This design was run with modified .lib files in place of the original ASAP7 PDK's. Gate delays, capacitances and power were changed (see the excerpt below), so these are not the results of the original ASAP7. The PDK's .lef, .gds and wire RC files are unchanged.

## src/rtl/alu_arb_pkg.sv

```systemverilog
// rtl/alu_arb_pkg.sv - shared width default, ALU opcode and arbiter FSM state types
package alu_arb_pkg;

   localparam int ALU_ARB_WIDTH = 16;

   typedef enum logic [1:0] {
      ADD  = 2'b00,
      SUB  = 2'b01,
      AND  = 2'b10,
      NOTB = 2'b11
   } alu_op_e;

   typedef enum logic [1:0] {
      IDLE = 2'b00,
      EXEC = 2'b01,
      RESP = 2'b10
   } arb_state_e;

endpackage

```

## src/rtl/alu.sv

```systemverilog
// rtl/alu.sv - combinational ALU: add, subtract, AND, NOT-B, with zero flag
module alu
   import alu_arb_pkg::*;
#(
   parameter int WIDTH = ALU_ARB_WIDTH
) (
   input  logic [WIDTH-1:0] Ain,
   input  logic [WIDTH-1:0] Bin,
   input  alu_op_e          ALUop,
   output logic [WIDTH-1:0] out,
   output logic             Z
);

   always_comb begin
      out = '0;
      case (ALUop)
         ADD:     out = Ain + Bin;
         SUB:     out = Ain - Bin;
         AND:     out = Ain & Bin;
         NOTB:    out = ~Bin;
         default: out = '0;
      endcase
   end

   assign Z = (out == '0);

endmodule

```

## src/rtl/alu_arbiter.sv

```systemverilog
// rtl/alu_arbiter.sv - two-requester round-robin front end sharing one ALU
// Optional flags rsp_n/rsp_v are built when ALU_ARB_FLAGS_EN is defined.
module alu_arbiter
   import alu_arb_pkg::*;
#(
   parameter int WIDTH = ALU_ARB_WIDTH
) (
   input  logic             clk,
   input  logic             rst_n,
   input  logic             req0_valid,
   output logic             req0_ready,
   input  logic [WIDTH-1:0] req0_a,
   input  logic [WIDTH-1:0] req0_b,
   input  logic [1:0]       req0_op,
   input  logic             req1_valid,
   output logic             req1_ready,
   input  logic [WIDTH-1:0] req1_a,
   input  logic [WIDTH-1:0] req1_b,
   input  logic [1:0]       req1_op,
   output logic             rsp_valid,
   input  logic             rsp_ready,
   output logic             rsp_id,
   output logic [WIDTH-1:0] rsp_data,
   output logic             rsp_z
`ifdef ALU_ARB_FLAGS_EN
   ,
   output logic             rsp_n,
   output logic             rsp_v
`endif
);

   arb_state_e       state, state_next;
   logic             last_grant;
   logic             grant;
   logic             accept;
   logic [WIDTH-1:0] cap_a, cap_b;
   alu_op_e          cap_op;
   logic             cap_id;
   logic [WIDTH-1:0] alu_out;
   logic             alu_z;

   // On a tie the requester that did not win last time is chosen.
   always_comb begin
      state_next = state;
      req0_ready = 1'b0;
      req1_ready = 1'b0;
      accept     = 1'b0;
      grant      = (req0_valid && req1_valid) ? ~last_grant : req1_valid;
      case (state)
         IDLE: begin
            if (rst_n && (req0_valid || req1_valid)) begin
               accept     = 1'b1;
               req0_ready = ~grant;
               req1_ready = grant;
               state_next = EXEC;
            end
         end
         EXEC:    state_next = RESP;
         RESP:    if (rsp_ready) state_next = IDLE;
         default: state_next = IDLE;
      endcase
   end

   always_ff @(posedge clk or negedge rst_n) begin
      if (!rst_n) begin
         state      <= IDLE;
         last_grant <= 1'b1;
         cap_a      <= '0;
         cap_b      <= '0;
         cap_op     <= ADD;
         cap_id     <= 1'b0;
      end else begin
         state <= state_next;
         if (accept) begin
            last_grant <= grant;
            cap_id     <= grant;
            cap_a      <= grant ? req1_a : req0_a;
            cap_b      <= grant ? req1_b : req0_b;
            cap_op     <= alu_op_e'(grant ? req1_op : req0_op);
         end
      end
   end

   alu #(.WIDTH(WIDTH)) u_alu (
      .Ain   (cap_a),
      .Bin   (cap_b),
      .ALUop (cap_op),
      .out   (alu_out),
      .Z     (alu_z)
   );

   always_ff @(posedge clk or negedge rst_n) begin
      if (!rst_n) begin
         rsp_data <= '0;
         rsp_z    <= 1'b0;
         rsp_id   <= 1'b0;
      end else if (state == EXEC) begin
         rsp_data <= alu_out;
         rsp_z    <= alu_z;
         rsp_id   <= cap_id;
      end
   end

`ifdef ALU_ARB_FLAGS_EN
   logic sign_a, sign_b, sign_r, ovf;

   assign sign_a = cap_a[WIDTH-1];
   assign sign_b = cap_b[WIDTH-1];
   assign sign_r = alu_out[WIDTH-1];

   always_comb begin
      ovf = 1'b0;
      case (cap_op)
         ADD:     ovf = (sign_a == sign_b) && (sign_r != sign_a);
         SUB:     ovf = (sign_a != sign_b) && (sign_r != sign_a);
         default: ovf = 1'b0;
      endcase
   end

   always_ff @(posedge clk or negedge rst_n) begin
      if (!rst_n) begin
         rsp_n <= 1'b0;
         rsp_v <= 1'b0;
      end else if (state == EXEC) begin
         rsp_n <= sign_r;
         rsp_v <= ovf;
      end
   end
`endif

   assign rsp_valid = (state == RESP);

endmodule

```

## config.mk

```make
export PLATFORM = asap7
export DESIGN_NAME = alu_arbiter
export DESIGN_NICKNAME = d
export VERILOG_FILES = /design/src/rtl/alu_arb_pkg.sv /design/src/rtl/alu.sv /design/src/rtl/alu_arbiter.sv
export SDC_FILE = /design/constraint.sdc
export NUM_CORES = 1
export LEC_CHECK = 0
export ABC_AREA = 1
export BUFFER_PORTS_ARGS = -buffer_cell BUFx2_ASAP7_75t_R
export CAP_MARGIN = 10
export CORE_ASPECT_RATIO = 0.7
export CORE_MARGIN = 0.5
export CORE_UTILIZATION = 52
export CORNER = WC
export CTS_CLUSTER_DIAMETER = 50
export DETAILED_ROUTE_END_ITERATION = 7
export HOLD_SLACK_MARGIN = 12.0
export PLACE_DENSITY_LB_ADDON = 0.25
export SYNTH_ARGS = -nofsm -noshare
export SYNTH_HDL_FRONTEND = slang
export SYNTH_SLANG_ARGS = --single-unit
export WC_NLDM_LIB_FILES = /design/modified/asap7sc7p5t_AO_RVT_SS_nldm_211120.lib /design/modified/asap7sc7p5t_INVBUF_RVT_SS_nldm_220122.lib /design/modified/asap7sc7p5t_OA_RVT_SS_nldm_211120.lib /design/modified/asap7sc7p5t_SIMPLE_RVT_SS_nldm_211120.lib /design/modified/asap7sc7p5t_SEQ_RVT_SS_nldm_220123.lib
```

## constraint.sdc

```tcl
# times in ps, capacitances in fF
create_clock -name clk -period 1006 [get_ports clk]
set_input_delay 0 -clock clk [delete_from_list [all_inputs] [get_ports clk]]
set_output_delay 0 -clock clk [all_outputs]
set_load 2 [all_outputs]
```

## asap7_excerpts/config.mk

```make
# Excerpt of asap7/config.mk
# The design's config.mk overrides what is set with ?=.
export DONT_USE_CELLS          = *x1p*_ASAP7* *xp*_ASAP7*
export DONT_USE_CELLS          += SDF* ICG*
export MIN_ROUTING_LAYER       ?= M2
export MIN_CLK_ROUTING_LAYER   ?= M4
export MAX_ROUTING_LAYER       ?= M7
```

## asap7_excerpts/tech.lef

```lef
# Excerpt of asap7/lef/asap7_tech_1x_201209.lef
LAYER M2
  TYPE ROUTING ;
  DIRECTION HORIZONTAL ;
  WIDTH 0.018 ;
  PITCH 0.045 0.036 ;
END M2
LAYER M3
  TYPE ROUTING ;
  DIRECTION VERTICAL ;
  PITCH 0.036 ;
  WIDTH 0.018 ;
END M3
LAYER M4
  TYPE ROUTING ;
  DIRECTION HORIZONTAL ;
  PITCH 0.048 ;
  WIDTH 0.024 ;
END M4
LAYER M5
  TYPE ROUTING ;
  DIRECTION VERTICAL ;
  PITCH 0.048 ;
  WIDTH 0.024 ;
END M5
LAYER M6
  TYPE ROUTING ;
  DIRECTION HORIZONTAL ;
  PITCH 0.064 ;
  WIDTH 0.032 ;
END M6
LAYER M7
  TYPE ROUTING ;
  DIRECTION VERTICAL ;
  PITCH 0.064 ;
  WIDTH 0.032 ;
  TYPE ROUTING ;
  DIRECTION VERTICAL ;
END M7
# Excerpt of asap7/lef/asap7sc7p5t_28_R_1x_220121a.lef
SITE asap7sc7p5t
  CLASS CORE ;
  SIZE 0.054 BY 0.270 ;
END asap7sc7p5t
```

## asap7_excerpts/setRC.tcl

```tcl
# Excerpt of asap7/setRC.tcl
# kohm/um and fF/um, for estimates until the routed wires are extracted.
set_layer_rc -layer M2 -resistance 4.62311E-02 -capacitance 1.84542E-01
set_layer_rc -layer M3 -resistance 3.63251E-02 -capacitance 1.53955E-01
set_layer_rc -layer M4 -resistance 2.03083E-02 -capacitance 1.89434E-01
set_layer_rc -layer M5 -resistance 1.93005E-02 -capacitance 1.71593E-01
set_layer_rc -layer M6 -resistance 1.18619E-02 -capacitance 1.76146E-01
set_layer_rc -layer M7 -resistance 1.25311E-02 -capacitance 1.47030E-01
set_wire_rc -signal -resistance 3.23151E-02 -capacitance 1.73323E-01
set_wire_rc -clock -resistance 5.13971E-02 -capacitance 1.44549E-01
```

## asap7_excerpts/modified/cells.lib

```liberty
/* Modified .lib (not the original ASAP7 values) */
/* Excerpt of the modified library that the flow read. It holds, for a selection of cell families,
   the type with the most total area after synthesis (run 1). Some cells of the worst setup path
   after layout (run 1) are included. Delay tables are given for some arcs of that path, cut to the
   rows and columns near its slews and loads. Where several tables fit an arc's edges, the slowest
   sets its delay; tables that set no delay on this path are left out. The other tables are samples,
   cut to their first index points. All files have the units and conditions of the first. Other
   cells, attributes and tables are omitted. */
/* /design/modified/asap7sc7p5t_AO_RVT_SS_nldm_211120.lib (modified) */
library (asap7sc7p5t_AO_RVT_SS_nldm_211120) {
  delay_model : table_lookup;
  capacitive_load_unit (1,ff);
  leakage_power_unit : "1pW";
  time_unit : "1ps";
  voltage_unit : "1V";
  nom_voltage : 0.63;
  lu_table_template (delay_template_7x7_x1) {
    variable_1 : input_net_transition;
    variable_2 : total_output_net_capacitance;
  }
  cell (AO21x1_ASAP7_75t_R) {
    area : 0.08748;
    leakage_power () {
      value : 2058.29;
    }
    pin (Y) {
      direction : output;
      function : "(A1 * A2) + (B)";
      timing () {
        related_pin : "B";
        timing_sense : positive_unate;
        timing_type : combinational;
        when : "(!A1 * A2)";
        cell_rise (delay_template_7x7_x1) {
          index_1 ("10, 20, 40, 80");
          index_2 ("0.72, 1.44");
          values ( \
            "32.4372, 39.8779", \
            "37.7554, 45.1895", \
            "46.322, 53.8615", \
            "58.3118, 65.9583" \
          );
        }
      }
    }
    pin (A1) {
      direction : input;
      capacitance : 0.560812;
      rise_capacitance : 0.560812;
      fall_capacitance : 0.552695;
    }
    pin (A2) {
      direction : input;
      capacitance : 0.575795;
      rise_capacitance : 0.575535;
      fall_capacitance : 0.575795;
    }
    pin (B) {
      direction : input;
      capacitance : 0.576764;
      rise_capacitance : 0.572622;
      fall_capacitance : 0.576764;
    }
  }
}
/* /design/modified/asap7sc7p5t_INVBUF_RVT_SS_nldm_220122.lib (modified) */
library (asap7sc7p5t_INVBUF_RVT_SS_nldm_211120) {
  lu_table_template (delay_template_7x7_x1) {
    variable_1 : input_net_transition;
    variable_2 : total_output_net_capacitance;
  }
  cell (BUFx2_ASAP7_75t_R) {
    area : 0.0729;
    leakage_power () {
      value : 1169.26;
    }
    pin (Y) {
      direction : output;
      function : "A";
    }
    pin (A) {
      direction : input;
      capacitance : 0.63819;
      rise_capacitance : 0.63819;
      fall_capacitance : 0.638033;
    }
  }
  cell (BUFx4_ASAP7_75t_R) {
    area : 0.10206;
    pin (Y) {
      direction : output;
      function : "A";
      timing () {
        related_pin : "A";
        timing_sense : positive_unate;
        timing_type : combinational;
        cell_fall (delay_template_7x7_x1) {
          index_1 ("20, 40");
          index_2 ("5.76, 11.52, 23.04, 46.08");
          values ( \
            "49.9042, 58.8061, 74.072, 102.497", \
            "57.2379, 66.1374, 81.439, 109.863" \
          );
        }
      }
    }
    pin (A) {
      direction : input;
      capacitance : 0.644345;
      rise_capacitance : 0.644345;
      fall_capacitance : 0.6434;
    }
  }
  cell (INVx1_ASAP7_75t_R) {
    area : 0.04374;
    leakage_power () {
      value : 459.653;
    }
    pin (Y) {
      direction : output;
      function : "!A";
      timing () {
        related_pin : "A";
        timing_sense : negative_unate;
        timing_type : combinational;
        cell_fall (delay_template_7x7_x1) {
          index_1 ("40, 80, 160");
          index_2 ("0.72, 1.44");
          values ( \
            "21.7351, 28.4755", \
            "29.3118, 39.0284", \
            "39.6653, 53.0825" \
          );
        }
      }
    }
    pin (A) {
      direction : input;
      capacitance : 0.677156;
      rise_capacitance : 0.677156;
      fall_capacitance : 0.676391;
    }
  }
}
/* /design/modified/asap7sc7p5t_OA_RVT_SS_nldm_211120.lib (modified) */
library (asap7sc7p5t_OA_RVT_SS_nldm_211120) {
  lu_table_template (delay_template_7x7_x1) {
    variable_1 : input_net_transition;
    variable_2 : total_output_net_capacitance;
  }
  power_lut_template (power_template_7x7_x1) {
    variable_1 : input_transition_time;
    variable_2 : total_output_net_capacitance;
  }
  cell (OAI21x1_ASAP7_75t_R) {
    area : 0.11664;
    leakage_power () {
      value : 1107.34;
    }
    pin (Y) {
      direction : output;
      function : "(!A1 * !A2) + (!B)";
      timing () {
        related_pin : "A2";
        timing_sense : negative_unate;
        timing_type : combinational;
        cell_rise (delay_template_7x7_x1) {
          index_1 ("10, 20, 40");
          index_2 ("1.44, 2.88, 5.76, 11.52");
          values ( \
            "23.725, 34.1225, 54.7718, 95.9504", \
            "26.6207, 36.9728, 57.7277, 98.9685", \
            "31.9441, 42.7958, 63.4424, 104.709" \
          );
        }
      }
      internal_power () {
        related_pin : "B";
        when : "(!A1 * A2)";
        rise_power (power_template_7x7_x1) {
          index_1 ("5, 10, 20");
          index_2 ("0.72, 1.44, 2.88");
          values ( \
            "0.296757, 0.30047, 0.303728", \
            "0.291482, 0.295187, 0.30044", \
            "0.284368, 0.289359, 0.29286" \
          );
        }
      }
    }
    pin (A1) {
      direction : input;
      capacitance : 0.98711;
      rise_capacitance : 0.98711;
      fall_capacitance : 0.977741;
    }
    pin (A2) {
      direction : input;
      capacitance : 0.839392;
      rise_capacitance : 0.839392;
      fall_capacitance : 0.837599;
    }
    pin (B) {
      direction : input;
      capacitance : 1.12086;
      rise_capacitance : 1.11997;
      fall_capacitance : 1.12086;
    }
  }
}
/* /design/modified/asap7sc7p5t_SIMPLE_RVT_SS_nldm_211120.lib (modified) */
library (asap7sc7p5t_SIMPLE_RVT_SS_nldm_211120) {
  lu_table_template (delay_template_7x7_x1) {
    variable_1 : input_net_transition;
    variable_2 : total_output_net_capacitance;
  }
  power_lut_template (power_template_7x7_x1) {
    variable_1 : input_transition_time;
    variable_2 : total_output_net_capacitance;
  }
  cell (AND2x2_ASAP7_75t_R) {
    area : 0.08748;
    leakage_power () {
      value : 1513.17;
    }
    pin (Y) {
      direction : output;
      function : "(A * B)";
      timing () {
        related_pin : "B";
        timing_sense : positive_unate;
        timing_type : combinational;
        cell_rise (delay_template_7x7_x1) {
          index_1 ("40, 80, 160");
          index_2 ("1.44, 2.88");
          values ( \
            "49.3347, 56.4454", \
            "60.9444, 68.265", \
            "76.9056, 84.5221" \
          );
        }
      }
    }
    pin (A) {
      direction : input;
      capacitance : 0.60412;
      rise_capacitance : 0.60412;
      fall_capacitance : 0.590158;
    }
    pin (B) {
      direction : input;
      capacitance : 0.662024;
      rise_capacitance : 0.661349;
      fall_capacitance : 0.662024;
    }
  }
  cell (FAx1_ASAP7_75t_R) {
    area : 0.20412;
    leakage_power () {
      value : 3420.14;
    }
    pin (CON) {
      direction : output;
      function : "(!A * !B) + (!A * !CI) + (!B * !CI)";
      timing () {
        related_pin : "A";
        timing_sense : negative_unate;
        timing_type : combinational;
        cell_rise (delay_template_7x7_x1) {
          index_1 ("5, 10, 20");
          index_2 ("0.72, 1.44");
          values ( \
            "47.019, 62.0609", \
            "49.7656, 64.8535", \
            "54.617, 69.7585" \
          );
        }
      }
    }
    pin (SN) {
      direction : output;
      function : "(A * B * !CI) + (A * !B * CI) + (!A * B * CI) + (!A * !B * !CI)";
    }
    pin (A) {
      direction : input;
      capacitance : 1.78231;
      rise_capacitance : 1.78231;
      fall_capacitance : 1.77881;
    }
    pin (B) {
      direction : input;
      capacitance : 1.95016;
      rise_capacitance : 1.94908;
      fall_capacitance : 1.95016;
    }
    pin (CI) {
      direction : input;
      capacitance : 1.47987;
      rise_capacitance : 1.47499;
      fall_capacitance : 1.47987;
    }
  }
  cell (NAND2x1_ASAP7_75t_R) {
    area : 0.08748;
    leakage_power () {
      value : 1152.49;
    }
    pin (Y) {
      direction : output;
      function : "(!A) + (!B)";
      timing () {
        related_pin : "B";
        timing_sense : negative_unate;
        timing_type : combinational;
        cell_rise (delay_template_7x7_x1) {
          index_1 ("20, 40, 80, 160");
          index_2 ("0.72, 1.44, 2.88, 5.76");
          values ( \
            "19.1273, 24.3285, 34.7349, 55.1077", \
            "25.185, 32.0326, 42.7525, 63.0328", \
            "33.5427, 42.8503, 57.3618, 79.3349", \
            "44.9864, 57.8525, 77.9713, 108.111" \
          );
        }
      }
      internal_power () {
        related_pin : "B";
        rise_power (power_template_7x7_x1) {
          index_1 ("5, 10");
          index_2 ("0.72, 1.44");
          values ( \
            "0.230703, 0.237919", \
            "0.221228, 0.230263" \
          );
        }
      }
    }
    pin (A) {
      direction : input;
      capacitance : 1.14687;
      rise_capacitance : 1.14687;
      fall_capacitance : 1.1066;
    }
    pin (B) {
      direction : input;
      capacitance : 1.14631;
      rise_capacitance : 1.1462;
      fall_capacitance : 1.14631;
    }
  }
  cell (NOR2x1_ASAP7_75t_R) {
    area : 0.08748;
    leakage_power () {
      value : 987.347;
    }
    pin (Y) {
      direction : output;
      function : "(!A * !B)";
      timing () {
        related_pin : "A";
        timing_sense : negative_unate;
        timing_type : combinational;
        cell_rise (delay_template_7x7_x1) {
          index_1 ("5, 10, 20");
          index_2 ("0.72, 1.44");
          values ( \
            "22.8693, 30.4955", \
            "25.546, 33.2287", \
            "30.1796, 37.9198" \
          );
        }
      }
    }
    pin (A) {
      direction : input;
      capacitance : 1.18466;
      rise_capacitance : 1.1505;
      fall_capacitance : 1.18466;
    }
    pin (B) {
      direction : input;
      capacitance : 1.20412;
      rise_capacitance : 1.20412;
      fall_capacitance : 1.20195;
    }
  }
  cell (OR3x1_ASAP7_75t_R) {
    area : 0.08748;
    leakage_power () {
      value : 1261.83;
    }
    pin (Y) {
      direction : output;
      function : "(A) + (B) + (C)";
      timing () {
        related_pin : "A";
        timing_sense : positive_unate;
        timing_type : combinational;
        cell_rise (delay_template_7x7_x1) {
          index_1 ("5, 10");
          index_2 ("0.72, 1.44");
          values ( \
            "29.2612, 36.6741", \
            "31.9139, 39.3633" \
          );
        }
      }
    }
    pin (A) {
      direction : input;
      capacitance : 0.702949;
      rise_capacitance : 0.702949;
      fall_capacitance : 0.702002;
    }
    pin (B) {
      direction : input;
      capacitance : 0.653956;
      rise_capacitance : 0.645516;
      fall_capacitance : 0.653956;
    }
    pin (C) {
      direction : input;
      capacitance : 0.654623;
      rise_capacitance : 0.643187;
      fall_capacitance : 0.654623;
    }
  }
  cell (TIEHIx1_ASAP7_75t_R) {
    area : 0.04374;
    leakage_power () {
      value : 0.891531;
    }
    pin (H) {
      direction : output;
      function : "1";
    }
  }
  cell (XOR2x2_ASAP7_75t_R) {
    area : 0.16038;
    leakage_power () {
      value : 2534.48;
    }
    pin (Y) {
      direction : output;
      function : "(A * !B) + (!A * B)";
      timing () {
        related_pin : "A";
        timing_sense : negative_unate;
        timing_type : combinational;
        when : "B";
        cell_fall (delay_template_7x7_x1) {
          index_1 ("20, 40, 80, 160");
          index_2 ("1.44, 2.88");
          values ( \
            "45.1724, 49.867", \
            "50.8364, 55.544", \
            "58.5074, 63.2115", \
            "69.1225, 73.8713" \
          );
        }
      }
    }
    pin (A) {
      direction : input;
      capacitance : 1.11838;
      rise_capacitance : 1.03423;
      fall_capacitance : 1.11838;
    }
    pin (B) {
      direction : input;
      capacitance : 1.18953;
      rise_capacitance : 1.18953;
      fall_capacitance : 1.17896;
    }
  }
}
/* /design/modified/asap7sc7p5t_SEQ_RVT_SS_nldm_220123.lib (modified) */
library (asap7sc7p5t_SEQ_RVT_SS_nldm_220123) {
  lu_table_template (delay_template_7x7) {
    variable_1 : input_net_transition;
    variable_2 : total_output_net_capacitance;
  }
  power_lut_template (passive_power_template_7x1) {
    variable_1 : input_transition_time;
  }
  cell (DFFASRHQNx1_ASAP7_75t_R) {
    area : 0.37908;
    leakage_power () {
      value : 4164.57;
    }
    pin (QN) {
      direction : output;
      function : "IQN";
      timing () {
        related_pin : "CLK";
        timing_sense : non_unate;
        timing_type : rising_edge;
        cell_fall (delay_template_7x7) {
          index_1 ("20, 40, 80");
          index_2 ("0.72, 1.44, 2.88");
          values ( \
            "164.029, 181.889, 209.017", \
            "177.218, 195.076, 222.223", \
            "198.258, 216.185, 243.334" \
          );
        }
      }
    }
    pin (CLK) {
      direction : input;
      capacitance : 0.451341;
      rise_capacitance : 0.451341;
      fall_capacitance : 0.450732;
      internal_power () {
        when : "(!D * !RESETN * !SETN * !QN)";
        rise_power (passive_power_template_7x1) {
          index_1 ("5, 10");
          values ( \
            "0.227127, 0.225445" \
          );
        }
      }
    }
    pin (D) {
      direction : input;
      capacitance : 0.548923;
      rise_capacitance : 0.548923;
      fall_capacitance : 0.542561;
    }
    pin (RESETN) {
      direction : input;
      capacitance : 0.732186;
      rise_capacitance : 0.732186;
      fall_capacitance : 0.729109;
    }
    pin (SETN) {
      direction : input;
      capacitance : 1.06747;
      rise_capacitance : 1.06747;
      fall_capacitance : 1.06694;
    }
    ff (IQN,IQNN) {
      clear : "!SETN";
      clocked_on : "CLK";
      next_state : "!D";
      preset : "!RESETN";
    }
  }
}
```

Results with the modified .lib:
Word level (Yosys, flattened, before mapping)
Cells that the tools add are included.
{"block": "word_totals", "ff_bits": 56, "inputBits": 73, "out_inout_bits": 21, "wordCells": 43}
{"block": "op_classes", "add_sub_neg": 2, "eq_ne": 7, "muxes": 14, "n_bitwise": 4, "n_reduce_logical": 7}
{"cell": "$pmux 16 s4", "n": 1}
{"cell": "$mux 16", "n": 2}
{"cell": "$add 16x16->16", "n": 1}
{"cell": "$and 16x16->16", "n": 1}
{"cell": "$logic_not 16->1", "n": 1}
{"cell": "$not 16->16", "n": 1}
{"cell": "$sub 16x16->16", "n": 1}
{"cell": "$mux 1", "n": 7}
{"cell": "$eq 2x2->1 const B", "n": 3}
{"cell": "$mux 2", "n": 3}
{"cell": "$pmux 2 s3", "n": 1}
{"cell": "$eq 2x1->1 const B", "n": 2}
{"cell": "$logic_not 2->1", "n": 2}
{"cell": "$logic_and 1x1->1", "n": 2}
{"cell": "$ne 2x1->1 const B", "n": 1}
{"cell": "$ne 2x2->1 const B", "n": 1}
{"cell": "$not 1->1", "n": 2}
{"cell": "$reduce_and 2->1", "n": 1}
{"cell": "$logic_or 1x1->1", "n": 1}

Longest topological paths before layout
Gate-level depths: netlist (run 1).
{"block": "logic_depth", "word_depth": 5, "depth_mapped": 20, "depth_no_buf": 19}

Cells and area by module
Synthesis (run 1) repeated with hierarchy kept, for this count alone.
{"block": "hier_totals", "hier_cells": 725, "area_unflattened_um2": 80.788}
{"module": "alu_arbiter", "n_inst": 1, "cells_per_inst": 387, "area_each_um2": 48.376, "seq_area_each_um2": 21.228}
{"module": "alu", "n_inst": 1, "cells_per_inst": 338, "area_each_um2": 32.411, "seq_area_each_um2": 0.000}

Worst setup path after synthesis (run 1)
OpenSTA, ideal clock, no wires.
{"block": "synth_path", "path_kind": "register to register", "startpoint": "register cap_op[1]", "endpoint": "register rsp_z", "setup_time_ps": 72.1, "arrival_time_ps": 961.3, "required_time_ps": 933.9, "slack_ps": -27.4, "path_stages_with_launch": 21, "path_buffers": 2, "period_less_slack_ps": 1033.4, "path_cell_list": "DFFASRHQNx1 > BUFx12f > NAND2x2 > BUFx12f > NAND2x1 > XOR2x2 > INVx1 > FAx1 > INVx1 > AOI21x1 > OAI21x1 > OAI21x1 > AOI21x1 > INVx2 > AND2x2 > OAI21x1 > INVx1 > NAND3x1 > INVx1 > NAND3x1 > OAI21x1"}
{"block": "synth_via", "elab_chain_len": 3, "word_cells_on_any_way": 6, "cone_classes": "3 x eq/ne; 1 x mux; 2 x reduce/logical"}
{"element": "from (decl)", "line": "alu_arbiter.sv:37", "rtl": "alu_op_e cap_op;"}
{"element": "from (signal assigned)", "line": "alu_arbiter.sv:79", "rtl": "cap_op <= alu_op_e'(grant ? req1_op : req0_op);"}
{"element": "$eq 2x2->1, or another cell as far along", "line": "alu.sv:16", "rtl": "case (ALUop)"}
{"element": "$pmux 16 s4 *", "line": "alu.sv:16"}
{"element": "$logic_not 16->1 *", "line": "alu.sv:25", "rtl": "assign Z = (out == '0);"}
{"element": "to (signal assigned)", "line": "alu_arbiter.sv:99", "rtl": "rsp_z <= alu_z;"}
{"element": "to (decl)", "line": "alu_arbiter.sv:24", "rtl": "output logic rsp_z"}
Every way passes the cells marked *; elsewhere a longest branch is shown, timed or not.
A chain may end at the register's enable or synchronous reset.

Final worst setup path (run 1)
{"block": "layout_path", "startpoint": "register cap_op[0]", "endpoint": "register rsp_data[11]"}
{"block": "layout_via", "elab_chain_len": 2, "word_cells_on_any_way": 5, "cone_classes": "3 x eq/ne; 1 x mux; 1 x reduce/logical"}
{"element": "$eq 2x2->1, or another cell as far along", "line": "alu.sv:16"}
{"element": "$pmux 16 s4 *", "line": "alu.sv:16"}
{"element": "to (signal assigned)", "line": "alu_arbiter.sv:98", "rtl": "rsp_data <= alu_out;"}
{"element": "to (decl)", "line": "alu_arbiter.sv:23", "rtl": "output logic [WIDTH-1:0] rsp_data,"}
Marked as above.

The excerpt's cells in the synthesized netlist (run 1)
{"cell_type": "DFFASRHQNx1", "n": 56, "total_area_um2": 21.228}
{"cell_type": "OAI21x1", "n": 71, "total_area_um2": 8.281}
{"cell_type": "NAND2x1", "n": 59, "total_area_um2": 5.161}
{"cell_type": "AO21x1", "n": 57, "total_area_um2": 4.986}
{"cell_type": "INVx1", "n": 113, "total_area_um2": 4.943}
{"cell_type": "XOR2x2", "n": 25, "total_area_um2": 4.010}
{"cell_type": "AND2x2", "n": 37, "total_area_um2": 3.237}
{"cell_type": "OR3x1", "n": 14, "total_area_um2": 1.225}
{"cell_type": "BUFx2", "n": 15, "total_area_um2": 1.094}
{"cell_type": "NOR2x1", "n": 11, "total_area_um2": 0.962}
{"cell_type": "FAx1", "n": 1, "total_area_um2": 0.204}
{"cell_type": "TIEHIx1", "n": 1, "total_area_um2": 0.044}
{"cell_type": "other types (17)", "n": 111, "total_area_um2": 14.245}
{"cell_type": "all cells", "n": 571, "total_area_um2": 69.620}

Cell delays on the worst setup path of the routed design (run 1)
With extracted wires. A load is pins plus wire; the timer also models wire resistance, so a delay can differ from the table's value at that load.
{"block": "layout_launch", "path_kind": "register to register", "launch_clock_arrival_ps": 89.3}
{"cell_type": "DFFASRHQNx1", "arc": "CLK->QN", "edges": "rise->fall", "input_wire_delay_ps": 0.0, "input_slew_ps": 49.0, "fanout": 2, "load_cap_fF": 2.03, "cell_delay_ps": 211.0}
{"cell_type": "INVx2", "arc": "A->Y", "edges": "fall->rise", "input_wire_delay_ps": 0.1, "input_slew_ps": 99.1, "fanout": 2, "load_cap_fF": 2.94, "cell_delay_ps": 45.7}
{"cell_type": "NAND2x2", "arc": "A->Y", "edges": "rise->fall", "input_wire_delay_ps": 0.2, "input_slew_ps": 56.5, "fanout": 2, "load_cap_fF": 3.15, "cell_delay_ps": 27.8}
{"cell_type": "BUFx4", "arc": "A->Y", "edges": "fall->fall", "input_wire_delay_ps": 0.2, "input_slew_ps": 28.2, "fanout": 16, "load_cap_fF": 21.47, "cell_delay_ps": 73.3}
{"cell_type": "NAND2x1", "arc": "B->Y", "edges": "fall->rise", "input_wire_delay_ps": 0.6, "input_slew_ps": 70.6, "fanout": 2, "load_cap_fF": 2.13, "cell_delay_ps": 46.7}
{"cell_type": "XOR2x2", "arc": "A->Y", "edges": "rise->fall", "input_wire_delay_ps": 0.3, "input_slew_ps": 54.9, "fanout": 2, "load_cap_fF": 2.41, "cell_delay_ps": 56.8}
{"cell_type": "NAND2x1", "arc": "B->Y", "edges": "fall->rise", "input_wire_delay_ps": 0.2, "input_slew_ps": 26.4, "fanout": 3, "load_cap_fF": 3.81, "cell_delay_ps": 43.6}
{"cell_type": "INVx1", "arc": "A->Y", "edges": "rise->fall", "input_wire_delay_ps": 0.3, "input_slew_ps": 84.6, "fanout": 1, "load_cap_fF": 0.92, "cell_delay_ps": 32.6}
{"cell_type": "OAI21x1", "arc": "A2->Y", "edges": "fall->rise", "input_wire_delay_ps": 0.1, "input_slew_ps": 34.5, "fanout": 4, "load_cap_fF": 4.71, "cell_delay_ps": 53.9}
{"cell_type": "OAI21x1", "arc": "A1->Y", "edges": "rise->fall", "input_wire_delay_ps": 1.1, "input_slew_ps": 90.8, "fanout": 1, "load_cap_fF": 1.21, "cell_delay_ps": 31.3}
{"cell_type": "NAND2x1", "arc": "B->Y", "edges": "fall->rise", "input_wire_delay_ps": 0.1, "input_slew_ps": 33.5, "fanout": 2, "load_cap_fF": 2.15, "cell_delay_ps": 34.7}
{"cell_type": "OAI21x1", "arc": "A2->Y", "edges": "rise->fall", "input_wire_delay_ps": 0.3, "input_slew_ps": 46.2, "fanout": 4, "load_cap_fF": 4.04, "cell_delay_ps": 40.9}
{"cell_type": "INVx1", "arc": "A->Y", "edges": "fall->rise", "input_wire_delay_ps": 0.3, "input_slew_ps": 63.6, "fanout": 1, "load_cap_fF": 0.88, "cell_delay_ps": 31.3}
{"cell_type": "OAI21x1", "arc": "A2->Y", "edges": "rise->fall", "input_wire_delay_ps": 0.1, "input_slew_ps": 36.7, "fanout": 2, "load_cap_fF": 2.12, "cell_delay_ps": 28.5}
{"cell_type": "AND2x2", "arc": "B->Y", "edges": "fall->fall", "input_wire_delay_ps": 0.3, "input_slew_ps": 34.5, "fanout": 1, "load_cap_fF": 0.96, "cell_delay_ps": 47.1}
{"cell_type": "OAI21x1", "arc": "A2->Y", "edges": "fall->rise", "input_wire_delay_ps": 0.1, "input_slew_ps": 17.4, "fanout": 2, "load_cap_fF": 2.27, "cell_delay_ps": 31.7}
{"cell_type": "AND2x2", "arc": "B->Y", "edges": "rise->rise", "input_wire_delay_ps": 0.3, "input_slew_ps": 58.1, "fanout": 1, "load_cap_fF": 0.81, "cell_delay_ps": 51.4}
{"cell_type": "AO21x1", "arc": "B->Y", "edges": "rise->rise", "input_wire_delay_ps": 0.1, "input_slew_ps": 21.8, "fanout": 1, "load_cap_fF": 0.62, "cell_delay_ps": 37.5}
{"block": "layout_path_end", "arrival_time_ps": 1019.4, "required_time_ps": 1046.4, "slack_ps": 27.0}

Results with the modified .lib:
==> metrics.csv, run 1 <==
stage,metric,value,unit
outcome,status,"finished, final reports clean",
sta,period utilization,97.3,%
synthesis,adder-cell share of the synthesized area,0.482,%
synthesis,syn_area_per_cell,0.122,sq um
sta,Slew HR,15.8,%
clocking,clk sink count,56,
placement,number of cells after detailed placement,791,
synthesis,Seq cells post-synth,56,
die,core area,130,sq um
finish,area grow syn2layout,37.2,%
drt,Starting DRT DRC Count,132,
setup_path,CP required,1046,ps
synthesis,Area contributors post-synth,"DFFASRHQNx1 (30%), OAI21x1 (12%), NAND2x1 (7.4%), AO21x1 (7.2%), INVx1 (7.1%)",
global_routing,vias in the first global route,5855,
clocking,"Clk pin slew, worst setup/hold paths",49,ps
setup_path,"Worst Path Class, Setup",reg -> reg,
drt,Routed Antenna Nets,0,
global_routing,pin count of the biggest net entering global routing,39,
setup_path,Startpoint Class,flop,
clocking,worst skew pair latency,90,ps
synthesis,library cells used by synthesis,29,
die,Die H,10.7,microns
synthesis,compound-cell area share of the yosys netlist,29.8,%
clocking,CTS tree,done,
finish,Finished Layout Cells,987,
finish,Nets,990,
setup_path,"Slowest-stage cell, CP",DFFASRHQNx1,
die,die area,158,sq um
sta,final-report hold violation count,0,
placement,DP HPWL,1180,microns
drt,vias per std cell,6.32,
die,DIE WIDTH,14.8,microns
synthesis,Mapped Area,69.6,sq um
synthesis,xor/xnor cell area share of the yosys netlist,5.99,%
setup_path,"Cell Chain, Critical Path",INVx2 > NAND2x2 > BUFx4 > NAND2x1 > XOR2x2 > NAND2x1 > INVx1 > OAI21x1 > OAI21x1 > NAND2x1 > OAI21x1 > INVx1 > OAI21x1 > AND2x2 > OAI21x1 > AND2x2 > AO21x1,
min_path,hold crit path type,in -> reg,
global_routing,global-route wire length before repair,2710,microns
finish,post-route core utilization,73.4,%
setup_path,maximum fanout along the worst path,16,
drt,via count,6233,
global_routing,GRT Residual Overflow,0,
setup_path,CP bufs+invs,4,
drt,drt first pass iters,3,
die,boundary pin count,94,
sta,Slew Limit Fails,0,
sta,Final min period,979,ps
synthesis,main combinational cell family by area after synthesis,compound AO/OA/AOI/OAI gates,
synthesis,simple logic cell fraction of the synthesized area,22.5,%
global_routing,Global Route Usage Sum,13.3,%
setup_path,Worst Path Arrival,1019,ps
sta,Setup Viol. Count Final,0,
drt,DRC,0,
setup_path,CP max stage delay,211,ps
placement,count of input and output buffers,93,
setup_path,Top delay family on crit path,simple AND/OR/NAND/NOR gates,
synthesis,post-synthesis sequential area ratio,30.5,%
synthesis,Gate Count Post-Synth,571,
die,Rows,35,
clocking,CTS max path bufs,2,
sta,worst slew pin tran,270,ps
setup_path,crit-path most repeated cell,OAI21x1,
synthesis,share of the synthesized area in the top cell type,30.5,%
sta,Max Clock Skew,8.31,ps
setup_path,reg2reg setup slack,27,ps
finish,ANT cells,0,
drt,DR WL/cell,1.69,microns
run,maxcap violations,0,
finish,proportion of layout cells with a drive suffix above 1,45.9,%
drt,total wire length,1670,microns
die,initial core utilization,53.5,%
sta,fmax,1.02,GHz
synthesis,cell accounting for the most synthesized area,DFFASRHQNx1,
clocking,clock root cell,BUFx4,
clocking,CTS Buf Count,5,
setup_path,Setup crit end kind,flop,
synthesis,"Warnings, synthesis",1,
placement,RD Place Congestion,0.570,
clocking,H-Tree Depth,2,
[state kept, by name, indices dropped and copies added (netlist names)]
name	cells
cap_b	16
cap_op	2
state	2
cap_id	1
rsp_z	1
last_grant	1
cap_a	16
rsp_id	1
rsp_data	16
[routing by layer]
layer  vias to the layer above  global-route usage, %  wire, microns
M1                        2462                      -              -
M2                        3251                   31.7            596
M3                         469                   27.2            802
M4                          51                   3.80            239
M5                           0                   1.75             28
M6                           0                      0              0
M7                           -                      0              0
[cell usage in the layout, fill, tap and decap left out, types with 11 or more instances in the layout]
| master | instances |
|---|---|
| XOR2x2 | 25 |
| NOR2x1 | 11 |
| OA21x2 | 19 |
| INVx1 | 110 |
| NAND2x1 | 57 |
| NAND3x1 | 19 |
| AND2x2 | 37 |
| AO22x1 | 35 |
| OAI21x1 | 71 |
| OR3x1 | 14 |
| TIEHIx1 | 56 |
| AO21x1 | 57 |
| DFFASRHQNx1 | 56 |
| INVx2 | 15 |
| BUFx2 | 297 |
[repair_timing]
item	4_1_cts	5_1_grt
hold buffers	162	20
setup endpoints to repair	3	8
setup buffers	1	5
endpoints found under the hold margin	91	10
pin swaps	0	2
gates resized for setup	0	4
[final cells by class]
| type | instances | area, sq um |
|---|---|---|
| Clock buffer | 8 | 0.831 |
| Fill cell | 635 | 34.6 |
| Inverter | 126 | 5.77 |
| Multi-Input combinational cell | 370 | 41.0 |
| Sequential cell | 56 | 21.2 |
| Tap cell | 70 | 2.04 |
| Tie cell | 56 | 2.45 |
| Timing Repair Buffer | 301 | 22.2 |
[cells by family after synthesis]
kind of cell | count (synthesis)
and+or+nand+nor | 153
other | 1
adders and majority gates | 2
buffers and inverters | 144
xor gates and xnor gates | 26
DFF | 56
AOI/OAI and AO/OA | 189
[worst paths after layout]
kind	startpoint	end	depth (start not counted)
worst max-delay path	cap_op[0]	rsp_data[11]	17
worst min-delay path	req1_valid	state[0]	5
worst max register to register	cap_op[0]	rsp_data[11]	17
worst min register to register	rsp_id	rsp_id	2
max in group asynchronous	rst_n	cap_id	9
min in group asynchronous	rst_n	cap_a[9]	8
[worst min-delay path, stage by stage]
cell and delay, ps:
BUFx2 26, OAI21x1 18, OR3x1 37, BUFx6f 44, INVx1 31
[Yosys cell counts]
| cell | instances |
|---|---|
| OR3x1 | 14 |
| OAI21x1 | 71 |
| NAND3x2 | 2 |
| AO21x1 | 57 |
| AO22x1 | 35 |
| AND2x4 | 1 |
| BUFx12f | 2 |
| MAJx2 | 1 |
| AND2x2 | 37 |
| AOI211x1 | 1 |
| BUFx3 | 1 |
| XNOR2x2 | 1 |
| AOI21x1 | 5 |
| FAx1 | 1 |
| NAND2x2 | 7 |
| AND3x1 | 2 |
| NAND3x1 | 19 |
| NOR2x1 | 11 |
| XOR2x2 | 25 |
| INVx4 | 1 |
| INVx1 | 113 |
| BUFx2 | 15 |
| DFFASRHQNx1 | 56 |
| AOI221x1 | 1 |
| INVx2 | 12 |
| OR2x2 | 1 |
| NAND2x1 | 59 |
| OA21x2 | 19 |
| TIEHIx1 | 1 |
[stage by stage]
| stage | setup TNS [ps] | setup slack (ps) | hold slack [ps] | instance area (sq um) |
|---|---|---|---|---|
| 2_1_floorplan | -18.4 | -18.4 | -81.8 | 72.1 |
| 3_3_place_gp | 0 | 8.69 | -8.22 | 80.8 |
| 3_5_place_dp | -9.62 | -6.12 | -6.26 | 80.8 |
| 4_1_cts | 0 | 1.95 | -7.52 | 93.5 |
| 5_1_grt | -0.00810 | -0.00810 | 23.4 | 95.5 |
| 6_report | 0 | 27.0 | 22.7 | 95.5 |
Power of run 1 is not shown: default switching activity piles up to over one toggle a cycle in this logic, so the estimate is an artifact.
==> run 2, diff against run 1 <==
CELL_PAD_IN_SITES_DETAIL_PLACEMENT = 2   (was unset)
CELL_PAD_IN_SITES_GLOBAL_PLACEMENT = 2   (was unset)
CORE_UTILIZATION = 33   (was 52)
CTS_CLUSTER_SIZE = 28   (was unset)
SKIP_LAST_GASP = 1   (was unset)
Results with the modified .lib:
==> run 2 against run 1 <==
The run now ends with setup timing unresolved. Maximum frequency is 3.4% lower. Via count is 6.2% higher. Largest cell class unchanged. Critical endpoint is now rsp_z. Critical path type unchanged. Global-route usage fell by 2.0 points.
==> metrics.csv, run 2 (same netlist as run 1, synthesis figures left out) <==
stage,metric,value,unit,change
die,die area,241,sq um,+52%
drt,Starting DRT DRC Count,102,,-23%
setup_path,"Slowest-stage cell, CP",DFFASRHQNx1,,
drt,vias per std cell,6.44,,+1.9%
outcome,status,"complete, but fails checks",,
finish,"commonest non-fill, non-tap cell in the layout",BUFx2,,
sta,Final min period,1013,ps,+34.1 ps
clocking,CTS max path bufs,2,,unchanged
sta,Slew Limit Fails,0,,unchanged
clocking,CTS Buf Count,5,,unchanged
global_routing,GR Util M4,2.46,%,-1.3 points
sta,Setup Viol. Count Final,1,,+1
drt,drt first pass iters,4,,+1
setup_path,CP max stage delay,214,ps,+3 ps
finish,biggest regs,"cap_a x16, cap_b x16, rsp_data x16",,
global_routing,M3 usage,24.3,%,-2.9 points
clocking,clk sink count,56,,unchanged
sta,worst slew pin tran,226,ps,-43.3 ps
outcome,failing checks,setup timing,,
sta,final-report hold violation count,0,,unchanged
clocking,"Clk pin slew, worst setup/hold paths",52,ps,+3 ps
die,core area,205,sq um,+58%
placement,RD Place Congestion,0.534,,-6.4%
global_routing,Global Route Usage Sum,11.3,%,-2.0 points
finish,ANT cells,0,,unchanged
setup_path,CP required,1050,ps,+4 ps
clocking,clock root cell,BUFx4,,
die,Die H,13.2,microns,+23%
finish,proportion of layout cells with a drive suffix above 1,47.1,%,+1.2 points
die,initial core utilization,33.9,%,-20 points
die,DIE WIDTH,18.4,microns,+24%
setup_path,CP bufs+invs,6,,+2
clocking,H-Tree Depth,2,,unchanged
setup_path,Setup crit end kind,flop,,
run,maxcap violations,0,,unchanged
global_routing,global-route wire length before repair,3420,microns,+26%
sta,fmax,0.987,GHz,-3.4%
setup_path,"Cell Chain, Critical Path",INVx2 > NAND2x2 > NAND2x2 > XOR2x2 > INVx2 > FAx1 > INVx1 > AOI21x1 > OAI21x1 > OAI21x1 > AOI21x1 > INVx2 > AND2x2 > OAI21x1 > INVx1 > NAND3x1 > INVx1 > NAND3x1 > OAI21x1,,
sta,period utilization,101,%,+3.4 points
drt,DR WL/cell,2.40,microns,+42%
placement,count of input and output buffers,93,,unchanged
sta,Max Clock Skew,8.50,ps,+0.195 ps
finish,"commonest cells after routing, fill and taps aside","BUFx2 (314), INVx1 (111), OAI21x1 (71)",,
global_routing,pin count of the biggest net entering global routing,38,,-2.6%
global_routing,vias in the first global route,6462,,+10%
global_routing,GRT Residual Overflow,0,,unchanged
drt,DRC,0,,unchanged
setup_path,Startpoint Class,flop,,
placement,DP HPWL,1480,microns,+26%
clocking,CTS tree,done,,
sta,final worst slack,-7.08,ps,-34.1 ps
global_routing,busiest grt layer,M2,,
setup_path,"Worst Path Class, Setup",reg -> reg,,
sta,hold slack,11.8,ps,-10.8 ps
min_path,hold crit path type,in -> reg,,
sta,Setup TNS,-7.08,ps,-7.08 ps
die,boundary pin count,94,,unchanged
setup_path,Top delay family on crit path,compound AO/OA/AOI/OAI gates,,
drt,Routed Antenna Nets,0,,unchanged
sta,Slew HR,29.3,%,+14 points
finish,Nets,1013,,+2.3%
global_routing,M2 Use GR,26.5,%,-5.2 points
die,Rows,44,,+26%
clocking,worst skew pair latency,92,ps,+2 ps
setup_path,crit-path most repeated cell,OAI21x1,,
drt,via count,6618,,+6.2%
setup_path,Worst Path Arrival,1057,ps,+38 ps
finish,area grow syn2layout,40.4,%,
drt,total wire length,2470,microns,+48%
setup_path,maximum fanout along the worst path,4,,-12
run 2: changes by cell type in the layout (fill, tap and decap cells not counted):
cell	delta
BUFx2	+17
INVx2	+1
BUFx3	+5
BUFx4	-1
INVx1	+1
run 2: path summary, 6_finish.rpt:
check,from,endpoint,slack [ps],cells past startpoint
setup / recovery,cap_op[0],rsp_z,-7,19
setup reg to reg,cap_op[0],rsp_z,-7,19
hold reg to reg,cap_id,rsp_id,176,2
min in group asynchronous,rst_n,cap_a[14],30,7
hold / removal,req0_a[9],cap_a[9],12,5
max in group asynchronous,rst_n,rsp_data[0],784,8
run 2: metal layers:
metal	share of wire, %	vias up	routed length (microns)
M1	-	2508	-
M2	40	3717	991
M3	51	338	1270
M4	6.7	55	166
M5	1.7	0	41
M6	0	0	0
M7	0	-	0
run 2: cell type report:
class                      count  area [sq um]
clock buffer                   6         0.685
clock inverter                 2         0.117
fill                        1476           108
inverter                     126          5.76
multi-input combinational    370          41.0
sequential                    56          21.2
tap                           88          2.57
tie                           56          2.45
timing repair buffer         324          23.9
run 2: tightest hold or removal path: stages:
cell and delay, ps:
BUFx2 25, BUFx2 31, BUFx2 30, AO21x1 47, BUFx2 30
run 2: per-stage QoR:
stage               instances  worst slack [ps]  util (%)  instance area [sq um]
finish                   1028             -7.08      47.6                   97.7
global route             1028             -39.1      47.6                   97.7
CTS                       992              11.2      46.2                   94.9
detailed placement        814             -23.4      39.8                   81.6
global placement          814             -4.64      39.8                   81.6
floorplan                 626             -18.4         -                   72.1
run 2: repair_timing:
action,CTS,global route
setup buffers,3,7
endpoints found under the setup margin,7,6
pin swaps,0,6
hold endpoints to repair,92,15
gates resized for setup,1,6
hold buffers,167,29
Power of run 2 is left out for the same reason.
==> run 3, diff against run 2 <==
CAP_MARGIN = 20   (was 10)
CORE_UTILIZATION = 37   (was 33)
clock period = 1130 ps   (was 1006 ps; I/O delays follow)
Results with the modified .lib:
==> run 3 against run 2 <==
The run now ends clean. Die area shrank 10%. Maximum frequency shrank 8.6%. Cell count shrank 3.7%. Routed wire length grew 8.8%. Hold slack gained 12 ps. Critical path depth shrank 2. Critical path type unchanged. Highest routed layer is now M6.
==> metrics.csv, run 3 (same netlist as run 1, synthesis figures left out) <==
stage,metric,value,unit,change
setup_path,"Worst Path Class, Setup",reg -> reg,,
global_routing,vias in the first global route,6506,,+0.68%
die,die area,217,sq um,-10%
sta,period utilization,98.1,%,-2.6 points
global_routing,global-route wire length before repair,3610,microns,+5.5%
drt,Routed Antenna Nets,0,,unchanged
drt,total wire length,2690,microns,+8.8%
die,initial core utilization,37.6,%,+3.7 points
setup_path,"Cell Chain, Critical Path",INVx2 > NAND2x2 > BUFx2 > OAI21x1 > INVx1 > OAI21x1 > NAND3x1 > INVx1 > OAI21x1 > INVx1 > OAI21x1 > INVx1 > NAND2x1 > XOR2x2 > OAI21x1 > AND2x2 > AO21x1,,
outcome,status,"finished, final reports clean",,
min_path,hold crit path type,in -> reg,,
drt,vias per std cell,6.92,,+7.5%
finish,ANT cells,0,,unchanged
setup_path,R2R Path Start,cap_op[0],,
clocking,CTS max path bufs,2,,unchanged
global_routing,M2 Use GR,31.4,%,+4.9 points
die,Rows,42,,-4.5%
setup_path,CP bufs+invs,6,,unchanged
setup_path,crit-path most repeated cell,OAI21x1,,
setup_path,CP required,1170,ps,+120 ps
finish,area grow syn2layout,36.3,%,
setup_path,"Slowest-stage cell, CP",DFFASRHQNx1,,
sta,worst slew pin tran,250,ps,+24.1 ps
clocking,clk sink count,56,,unchanged
die,Die H,12.5,microns,-5.1%
setup_path,reg2reg setup slack,21,ps,+28 ps
global_routing,M3 usage,28.7,%,+4.4 points
clocking,clock root cell,BUFx4,,
placement,RD Place Congestion,0.557,,+4.3%
run,maxcap violations,0,,unchanged
global_routing,busiest grt layer,M2,,
global_routing,pin count of the biggest net entering global routing,38,,unchanged
placement,number of cells after detailed placement,797,,-2.1%
die,DIE WIDTH,17.4,microns,-5.3%
setup_path,CP max stage delay,233,ps,+18 ps
sta,Max Clock Skew,10.2,ps,+1.73 ps
setup_path,Worst Path Arrival,1149,ps,+92 ps
placement,DP HPWL,1410,microns,-4.8%
setup_path,maximum fanout along the worst path,16,,+12
placement,Placement Cell Area,80.5,sq um,-1.4%
setup_path,Startpoint Class,flop,,
global_routing,Global Route Usage Sum,13.5,%,+2.2 points
min_path,Hold EP,cap_b[2],,
clocking,worst skew pair latency,94,ps,+2 ps
drt,Starting DRT DRC Count,141,,+38%
setup_path,Top delay family on crit path,buffers and inverters,,
die,boundary pin count,94,,unchanged
finish,biggest regs,"cap_a x16, cap_b x16, rsp_data x16",,
sta,Slew HR,21.7,%,-7.5 points
sta,RSZ-0062 raised after global routing,no,,
sta,final-report hold violation count,0,,unchanged
global_routing,GR Util M4,3.31,%,+0.85 points
clocking,CTS tree,done,,
global_routing,GRT Residual Overflow,0,,unchanged
sta,Setup Viol. Count Final,0,,-1
clocking,CTS Buf Count,5,,unchanged
drt,via count,6853,,+3.6%
sta,Setup TNS,0,ps,+7.08 ps
placement,count of input and output buffers,93,,unchanged
finish,filler cell count,1384,,-6.2%
die,core area,185,sq um,-9.9%
drt,DR WL/cell,2.71,microns,+13%
sta,Final min period,1109,ps,+95.6 ps
clocking,"Clk pin slew, worst setup/hold paths",52,ps,about the same
drt,drt first pass iters,4,,unchanged
sta,Slew Limit Fails,0,,unchanged
finish,"commonest cells after routing, fill and taps aside","BUFx2 (289), INVx1 (112), OAI21x1 (71)",,
finish,"commonest non-fill, non-tap cell in the layout",BUFx2,,
finish,post-route cell area,94.9,sq um,-2.9%
finish,proportion of layout cells with a drive suffix above 1,44.8,%,-2.3 points
min_path,HP Start,req0_b[2],,
min_path,Worst Hold Depth,6,,+1
setup_path,FF-to-FF End,rsp_data[10],,
setup_path,R2R depth,17,,-2
finish,Nets,980,,-3.3%
clocking,H-Tree Depth,2,,unchanged
sta,fmax,0.902,GHz,-8.6%
drt,DRC,0,,unchanged
setup_path,Setup crit end kind,flop,,
finish,Finished Layout Cells,990,,-3.7%
==> run 3: cell count changes in the layout (fill, tap and decap cells not counted) <==
cell and delta:
BUFx2 -25, INVx2 -3, NAND2x2 -2, INVx1 +1, NAND2x1 +2, BUFx6f -2, BUFx3 -6, BUFx8 +1
==> run 3: worst min-delay path, cell delays in order <==
cell and delay [ps]:
BUFx2 23, BUFx2 27, BUFx2 27, AO21x1 46, BUFx2 30, BUFx2 27
==> run 3: cell type report <==
type / instances / area (sq um) / share of cell area [%]
Tie cell: 56 / 2.45 / 2.58
Clock buffer: 7 / 0.860 / 0.907
Timing Repair Buffer: 291 / 21.2 / 22.4
Tap cell: 84 / 2.45 / 2.58
Inverter: 126 / 5.74 / 6.05
Sequential cell: 56 / 21.2 / 22.4
Multi-Input combinational cell: 370 / 40.9 / 43.1
==> run 3: through the flow <==
stage | utilization [%] | hold WS (ps) | setup slack (ps)
6_report | 51.3 | 23.8 | 21.3
5_1_grt | 51.3 | 25.2 | 4.92
4_1_cts | 50.4 | -10.6 | 87.8
3_5_place_dp | 43.5 | -9.30 | 93.0
3_3_place_gp | 43.5 | -9.36 | 102
2_1_floorplan | - | -81.8 | 96.6
==> run 3: worst max-delay path by stage <==
stage / start / to / slack, ps / cells after the start
4_1_cts: cap_op[1] / rsp_z / 88 / 17
3_3_place_gp: cap_op[1] / rsp_z / 102 / 17
2_1_floorplan: cap_op[1] / rsp_z / 97 / 20
3_5_place_dp: cap_op[1] / rsp_z / 93 / 17
5_1_grt: cap_op[0] / rsp_z / 5 / 17
6_report: cap_op[0] / rsp_data[10] / 21 / 17
==> run 3: metal layers <==
layer | part of all wire [%] | routed length (microns) | vias up
M1 | - | - | 2441
M2 | 37 | 1010 | 3860
M3 | 50 | 1350 | 478
M4 | 10 | 276 | 72
M5 | 1.8 | 48 | 2
M6 | 0.11 | 3 | 0
M7 | 0 | 0 | -
==> run 3: timing repair <==
action	4_1_cts	5_1_grt
resized for setup	0	0
hold buffers	162	24
endpoints found under the setup margin	0	0
endpoints found under the hold margin	92	12
setup buffers	0	0
Power of run 3 is left out for the same reason.
